[config.mk]
export PLATFORM = asap7
export DESIGN_NAME = fir_param_flat
export DESIGN_NICKNAME = d
export VERILOG_FILES = /design/src/rtl/fir_param_if.sv /design/src/rtl/fir_param.sv /design/src/flat_wrapper.sv
export SDC_FILE = /design/constraint.sdc
export NUM_CORES = 2
export LEC_CHECK = 0
export BUFFER_PORTS_ARGS = -buffer_cell BUFx2_ASAP7_75t_R
export CAP_MARGIN = 20
export CORE_UTILIZATION = 38
export CORNER = BC
export CTS_BUF_LIST = BUFx8_ASAP7_75t_R
export DETAILED_ROUTE_END_ITERATION = 8
export PLACE_DENSITY_LB_ADDON = 0.2
export SLEW_MARGIN = 25
export SYNTH_ARGS = -nofsm -noshare
export SYNTH_HDL_FRONTEND = slang
export SYNTH_SLANG_ARGS = --single-unit
[constraint.sdc]
# times in ps, capacitances in fF
create_clock -name clk -period 1160 [get_ports clk]
set_input_delay 0 -clock clk [delete_from_list [all_inputs] [get_ports clk]]
set_output_delay 0 -clock clk [all_outputs]
set_load 2 [all_outputs]
[src/rtl/fir_param_if.sv]
// Sample, coefficient-load and filtered-output signals of one FIR channel.
// The master drives samples and coefficient writes; the filter (slave) drives the output.
interface fir_param_if #(
  parameter int DW = 8,
  parameter int CW = 10,
  parameter int OW = 18,
  parameter int AW = 3
) ();
  logic                 in_valid;
  logic [DW-1:0]        in_data;
  logic                 coef_we;
  logic [AW-1:0]        coef_addr;
  logic signed [CW-1:0] coef_data;
  logic                 coef_commit;
  logic                 out_valid;
  logic signed [OW-1:0] out_data;
  logic                 out_sat;

  modport master (
    output in_valid, in_data, coef_we, coef_addr, coef_data, coef_commit,
    input  out_valid, out_data, out_sat
  );

  modport slave (
    input  in_valid, in_data, coef_we, coef_addr, coef_data, coef_commit,
    output out_valid, out_data, out_sat
  );
endinterface

[src/rtl/fir_param.sv]
// Transposed-form FIR with double-buffered coefficients, scaling and saturation.
// Output registered one cycle after each accepted sample; there is no backpressure, and idle cycles hold all state.
module fir_param #(
  parameter int NTAPS     = 7,
  parameter int DW        = 8,
  parameter int IN_SIGNED = 0,
  parameter int CW        = 10,
  parameter int OW        = 18,
  parameter int SHIFT     = 0,
  parameter int AW        = 3
) (
  input  logic        clk,
  input  logic        rst_n,
  fir_param_if.slave  bus
);
  // Wide enough for NTAPS full-precision products, so the sum can never overflow (assumes AC >= OW).
  localparam int AC = DW + 1 + CW + $clog2(NTAPS);
  localparam logic signed [AC-1:0] MAXV = {{(AC-OW+1){1'b0}}, {(OW-1){1'b1}}};
  localparam logic signed [AC-1:0] MINV = {{(AC-OW+1){1'b1}}, {(OW-1){1'b0}}};

  logic signed [CW-1:0] wa_q [NTAPS];
  logic signed [CW-1:0] ws_q [NTAPS];
  logic signed [CW-1:0] ws_d [NTAPS];
  logic signed [AC-1:0] p_q  [1:NTAPS-1];
  logic signed [AC-1:0] prod [NTAPS];

  logic signed [DW:0]   xe;
  logic signed [AC-1:0] xa;
  logic signed [AC-1:0] acc;
  logic signed [AC-1:0] s;
  logic signed [OW-1:0] out_data_d, out_data_q;
  logic                 out_sat_d, out_sat_q, out_valid_q;

  always_comb begin
    xe = (IN_SIGNED != 0) ? {bus.in_data[DW-1], bus.in_data} : {1'b0, bus.in_data};
    xa = AC'(xe);
    for (int k = 0; k < NTAPS; k++) begin
      prod[k] = xa * AC'(wa_q[k]);
    end
    acc = prod[0] + p_q[1];
    s   = acc >>> SHIFT;
    out_data_d = s[OW-1:0];
    out_sat_d  = 1'b0;
    if (s > MAXV) begin
      out_data_d = MAXV[OW-1:0];
      out_sat_d  = 1'b1;
    end else if (s < MINV) begin
      out_data_d = MINV[OW-1:0];
      out_sat_d  = 1'b1;
    end
  end

  // Addresses that match no tap fall through the loop and are dropped.
  always_comb begin
    ws_d = ws_q;
    for (int k = 0; k < NTAPS; k++) begin
      if (bus.coef_we && (bus.coef_addr == AW'(k))) begin
        ws_d[k] = bus.coef_data;
      end
    end
  end

  always_ff @(posedge clk or negedge rst_n) begin
    if (!rst_n) begin
      for (int k = 0; k < NTAPS; k++) begin
        wa_q[k] <= '0;
        ws_q[k] <= '0;
      end
      for (int k = 1; k < NTAPS; k++) begin
        p_q[k] <= '0;
      end
      out_valid_q <= 1'b0;
      out_data_q  <= '0;
      out_sat_q   <= 1'b0;
    end else begin
      ws_q <= ws_d;
      // A commit discards the in-flight partial sums even when a sample is accepted.
      if (bus.coef_commit) begin
        wa_q <= ws_d;
        for (int k = 1; k < NTAPS; k++) begin
          p_q[k] <= '0;
        end
      end else if (bus.in_valid) begin
        for (int k = 1; k < NTAPS - 1; k++) begin
          p_q[k] <= prod[k] + p_q[k+1];
        end
        p_q[NTAPS-1] <= prod[NTAPS-1];
      end
      out_valid_q <= bus.in_valid;
      if (bus.in_valid) begin
        out_data_q <= out_data_d;
        out_sat_q  <= out_sat_d;
      end
    end
  end

  assign bus.out_valid = out_valid_q;
  assign bus.out_data  = out_data_q;
  assign bus.out_sat   = out_sat_q;
endmodule

[src/flat_wrapper.sv]
// flat-port wrapper written by rule: the top's interface ports become plain ports
module fir_param_flat 
#(
  parameter int NTAPS     = 7,
  parameter int DW        = 8,
  parameter int IN_SIGNED = 0,
  parameter int CW        = 10,
  parameter int OW        = 18,
  parameter int SHIFT     = 0,
  parameter int AW        = 3
)
  (clk, rst_n, bus_in_valid, bus_in_data, bus_coef_we, bus_coef_addr, bus_coef_data, bus_coef_commit, bus_out_valid, bus_out_data, bus_out_sat);
  fir_param_if #(.DW(DW), .CW(CW), .OW(OW), .AW(AW)) bus_i ();
  input  logic clk;
  input  logic rst_n;
  input wire logic [$bits(bus_i.in_valid)-1:0] bus_in_valid;
  input wire logic [$bits(bus_i.in_data)-1:0] bus_in_data;
  input wire logic [$bits(bus_i.coef_we)-1:0] bus_coef_we;
  input wire logic [$bits(bus_i.coef_addr)-1:0] bus_coef_addr;
  input wire logic [$bits(bus_i.coef_data)-1:0] bus_coef_data;
  input wire logic [$bits(bus_i.coef_commit)-1:0] bus_coef_commit;
  output wire logic [$bits(bus_i.out_valid)-1:0] bus_out_valid;
  output wire logic [$bits(bus_i.out_data)-1:0] bus_out_data;
  output wire logic [$bits(bus_i.out_sat)-1:0] bus_out_sat;
  assign bus_i.in_valid = bus_in_valid;
  assign bus_i.in_data = bus_in_data;
  assign bus_i.coef_we = bus_coef_we;
  assign bus_i.coef_addr = bus_coef_addr;
  assign bus_i.coef_data = bus_coef_data;
  assign bus_i.coef_commit = bus_coef_commit;
  assign bus_out_valid = bus_i.out_valid;
  assign bus_out_data = bus_i.out_data;
  assign bus_out_sat = bus_i.out_sat;
  fir_param #(.NTAPS(NTAPS), .DW(DW), .IN_SIGNED(IN_SIGNED), .CW(CW), .OW(OW), .SHIFT(SHIFT), .AW(AW)) u_core (.clk(clk), .rst_n(rst_n), .bus(bus_i));
endmodule
Word level (Yosys, flattened, before mapping)
Index checks and enable logic that the tools add are counted.
{"block": "totals", "regBits": 292, "latch_bits": 0, "ram_bits": 0, "romBits": 0, "inputBits": 26, "wordCells": 66, "n_memories": 0}
{"block": "classes", "add_sub_neg": 6, "multipliers": 7, "n_div": 0, "n_lt_le_gt_ge": 2, "eq_ne": 6, "n_shift": 0, "mux": 13, "bitwise_logic": 0, "reduce_logical": 9}
{"op": "2-to-1 mux 132 bit", "n": 2}
{"op": "multiplier 9 x 10 -> 19 bit", "n": 7}
{"op": "adder 22 bit", "n": 6}
{"op": "2-to-1 mux 10 bit", "n": 7}
{"op": "2-to-1 mux 18 bit", "n": 2}
{"op": "greater-than comparator 22 x 18 -> 1 bit (second input constant)", "n": 1}
{"op": "less-than comparator 22 x 18 -> 1 bit (second input constant)", "n": 1}
{"op": "== test 3 bit (second input constant)", "n": 3}
{"op": "logical AND 1 bit", "n": 7}
{"op": "== test 3 x 2 -> 1 bit (second input constant)", "n": 2}
{"op": "== test 3 x 1 -> 1 bit (second input constant)", "n": 1}
{"op": "logical NOT 3 bit", "n": 1}
{"op": "2-to-1 mux 1 bit", "n": 2}
{"op": "nonzero test 2 bit", "n": 1}

Longest topological paths before layout
{"block": "logic_depth", "depth_word": 5, "depth_mapped": 33, "ltp_nobuf": 29}

Worst setup path after synthesis
OpenSTA, ideal clock, no wires.
{"block": "synth_timing", "path_kind": "input port to flip-flop", "from": "in bus_in_data[6]", "to": "reg u_core.p_q[108] (netlist bit)", "setup_ps": 15.1, "arrival_time_ps": 740.8, "required_ps": 1144.9, "path_slack_ps": 404.1, "path_stages": 33, "n_path_buf": 6, "cell_sequence": "BUFx2 -> BUFx2 -> BUFx2 -> BUFx2 -> BUFx2 -> OA211x2 -> OR2x2 -> FAx1 -> INVx1 -> FAx1 -> INVx1 -> FAx1 -> OA211x2 -> OR3x1 -> OA21x2 -> OR3x1 -> AO21x1 -> MAJx2 -> INVx1 -> MAJx2 -> FAx1 -> BUFx2 -> INVx1 -> AND3x1 -> AO21x1 -> OAI21x1 -> OA211x2 -> XOR2x2 -> AND3x1 -> AOI21x1 -> OA211x2 -> XNOR2x2 -> AOI21x1"}
{"block": "synth_via", "elab_chain_cells": 4}
{"element": "from (decl)", "line_no": "flat_wrapper.sv:17", "text": "input wire logic [$bits(bus_i.in_data)-1:0] bus_in_data;"}
{"element": "multiplier 9 x 10 -> 19 bit", "line_no": "fir_param.sv:38", "text": "prod[k] = xa * AC'(wa_q[k]);"}
{"element": "adder 22 bit", "line_no": "fir_param.sv:85", "text": "p_q[k] <= prod[k] + p_q[k+1];"}
{"element": "2-to-1 mux 132 bit", "line_no": "fir_param.sv:83", "text": "end else if (bus.in_valid) begin"}
{"element": "2-to-1 mux 132 bit", "line_no": "fir_param.sv:78", "text": "if (bus.coef_commit) begin"}
{"element": "to (signal, indexed assignment)", "line_no": "fir_param.sv:85"}
{"element": "to (signal, indexed assignment)", "line_no": "fir_param.sv:87", "text": "p_q[NTAPS-1] <= prod[NTAPS-1];"}
{"element": "to (decl)", "line_no": "fir_param.sv:24", "text": "logic signed [AC-1:0] p_q [1:NTAPS-1];"}
No other way between the ends. The select of a mux whose other input is x is not followed.
A chain may end at the register's enable or synchronous reset.

Worst setup path after layout
{"block": "layout_timing", "from": "in bus_in_data[7]", "to": "reg u_core.p_q[63] (netlist bit)"}
Same word-level chain as after synthesis.

==> impl_metrics.toml <==
[outcome]
outcome = "finished, final reports clean"

[global_route]
grt_max_degree = 90
groute.usage.overall_pct = 10.0
grt_pass1_wl_mm = 21.1
grt_overflow = 0
grt_pass1_vias = 35700

[clock_network]
post-cts-setup-buffers = 0
cts_tree = "done"
clock_path_buffers = 3
cts_sinks = 288
cts_buffers = 40
clkTransAtPathRegs_ps = 11
cts_root_buffer = "BUFx8"
htreeDepth = 2
clkLatencyLatePin_ps = 71

[finish]
final_area_sq_um = 601
nFillCells = 7620
antennaDiodeCount = 0
multi_input_area_sq_um = 410
area_delta_synth_final_pct = 4.92
drive_gt1_share_pct = 40.2
seq_area_sq_um = 109
fin_nets = 5330

[timing]
fin_setup_tns_ps = 0
tightest_slew_ps = 255
clock_skew_ps = 7.03
slew_violations = 0
slew_headroom_pct = 20.4
finalHoldViolations = 0
period_needed_ps = 826
rsz0062_at_grt = "false"
finalCritPeriodShare_pct = 71.2
max_freq_mhz = 1210
finalSetupViolations = 0

[synth]
synth_ff_type = "DFFASRHQNx1"
synth.distinct_cells = 47
yosys_warnings = 1
yosysSeqAreaShare_pct = 19.1
netlist_area_sq_um = 573
syn_avg_cell_area_sq_um = 0.124
syn_inst = 4635
async_flop_share_pct = 100
synth-seq-cells = 288

[setup_path]
required_ps = 1212
critical_path.top_delay_family = "adder cells"
crit_buf_inv = 5
worstSetupStartpointType = "input pin"
max_stage_delay_ps = 108
crit_fanout = 50
cpMostUsedCell = "FAx1"
slowest_stage = "FAx1"
critPathArrivalTime_ps = 877
reg2reg_slack_ps = 362
critical_path_class = "in -> reg"
end_kind = "flip-flop"

[drt]
detail_route.first_pass.iterations = 4
drtIter0Drc = 1280
vias_per_cell = 7.62
drc = 0
wl_mm = 14.0
routedWlPerCell_microns = 2.66
vias = 40200
postRouteAntennaNets = 0

[flow_run]
cap_violations = 0

[die]
dieArea_sq_mm = 0.00167
boundaryPins = 46
core_area_sq_mm = 0.00150
initial_core_util_pct = 38.3
die_x_microns = 40.8
num_rows = 143
die_h_microns = 40.8

[worst_hold_path]
hold_path.class = "in -> reg"

[place]
place_congestion = 0.583
place_area_sq_um = 585
dp_hpwl_mm = 10.5
io_buffers = 45
-- logic make-up after synthesis --
kind of cell	Yosys count	synth area share (%)
and+or+nand+nor	1345	21.2
buffers and inverters	1063	9.32
AOI/OAI and AO/OA	905	19.1
adders and majority gates	567	18.3
xor gates and xnor gates	466	13.1
DFF	288	19.1
other	1	0.00764
-- tightest hold or removal path: cells and delay by family --
family	cells	cell delay, ps
buffers and inverters	4	76
-- routing by layer --
metal | wire length (microns) | vias to the layer above | GRT usage [%]
M4 | 1140 | 95 | 1.80
M2 | 5920 | 23800 | 26.1
M7 | 0 | - | 0
M1 | - | 14300 | -
M5 | 166 | 0 | 0.962
M3 | 6780 | 2035 | 20.0
M6 | 0 | 0 | 0
-- cell usage in the layout, fill, tap and decap left out, types with 106 or more instances in the layout --
cell	count
FAx1	414
INVx1	838
TIEHIx1	288
OR3x1	131
AO21x1	198
OR2x2	161
AND2x2	478
OA211x2	227
MAJx2	153
NAND2x1	204
NOR2x1	182
XOR2x2	106
OA21x2	169
BUFx2	128
XNOR2x2	356
DFFASRHQNx1	288
-- path summary, 6_finish.rpt --
path / start / end / cells past startpoint
setup / recovery: bus_in_data[7] / u_core.p_q[63]$_DFFE_PN0P_ / 26
hold / removal: bus_in_valid / u_core.bus.out_valid$_DFF_PN0_ / 4
setup reg to reg: u_core.wa_q[48]$_DFFE_PN0P_ / u_core.p_q[108]$_DFFE_PN0P_ / 29
hold reg to reg: u_core.p_q[109]$_DFFE_PN0P_ / u_core.p_q[109]$_DFFE_PN0P_ / 1
max in group asynchronous: rst_n / u_core.wa_q[13]$_DFFE_PN0P_ / 7
min in group asynchronous: rst_n / u_core.p_q[117]$_DFFE_PN0P_ / 7
-- cells in the mapped netlist, types with 12 or more instances --
library cell	number	share of area, %
OR4x1	37	0.66
OA211x2	227	4.6
AND3x1	71	1.1
AOI21x1	30	0.61
OAI21x1	33	0.67
OR2x2	161	2.5
OA21x2	169	3.0
NOR2x1	182	2.8
AOI211x1	12	0.37
AND2x2	478	7.3
AND4x1	27	0.48
OAI22x1	45	1.1
NOR3x1	13	0.36
AO32x1	12	0.24
OR3x1	131	2.0
BUFx2	223	2.8
AO21x1	198	3.0
FAx1	414	15
DFFASRHQNx1	288	19
XOR2x2	106	3.0
INVx1	833	6.4
OR5x1	16	0.33
NAND2x1	205	3.1
NAND3x1	14	0.39
AO221x1	22	0.56
AO31x2	32	1.3
AO22x1	44	1.0
OA22x2	36	0.92
XNOR2x2	356	10
OA31x2	12	0.46
MAJx2	153	3.5
-- sequential cells by signal, indices dropped and copies added, names as in the netlist --
name / flops
u_core.wa_q: 70
u_core.ws_q: 70
u_core.bus.out_data: 18
u_core.p_q: 128
u_core.bus.out_valid: 1
u_core.bus.out_sat: 1
-- repair_timing --
| item | CTS | global route |
|---|---|---|
| endpoints found under the setup margin | 0 | 0 |
| hold endpoints to repair | 221 | 0 |
| hold buffers | 86 | 0 |
-- layout make-up --
type                    count  area share, %
flip-flops and latches    288           18.2
repair buffers            155           2.00
tie cells                 288           2.10
multi-input cells        3283           68.3
inverters                 834           6.08
clock buffers              49           1.43
clock inverters            19          0.235
well taps                 358           1.74
-- per-stage QoR --
stage / std cells / util, % / hold WS [ps] / setup slack [ps]
after floorplan: 4922 / - / -16.9 / 404
after global placement: 5120 / 39.1 / 7.99 / 267
after detailed placement: 5120 / 39.1 / 7.68 / 270
after CTS: 5274 / 40.2 / 0.0607 / 348
after global routing: 5274 / 40.2 / 0.879 / 304
final: 5274 / 40.2 / 4.76 / 334
Power is not shown: default switching activity piles up to over one toggle a cycle in this logic, so the estimate is an artifact.
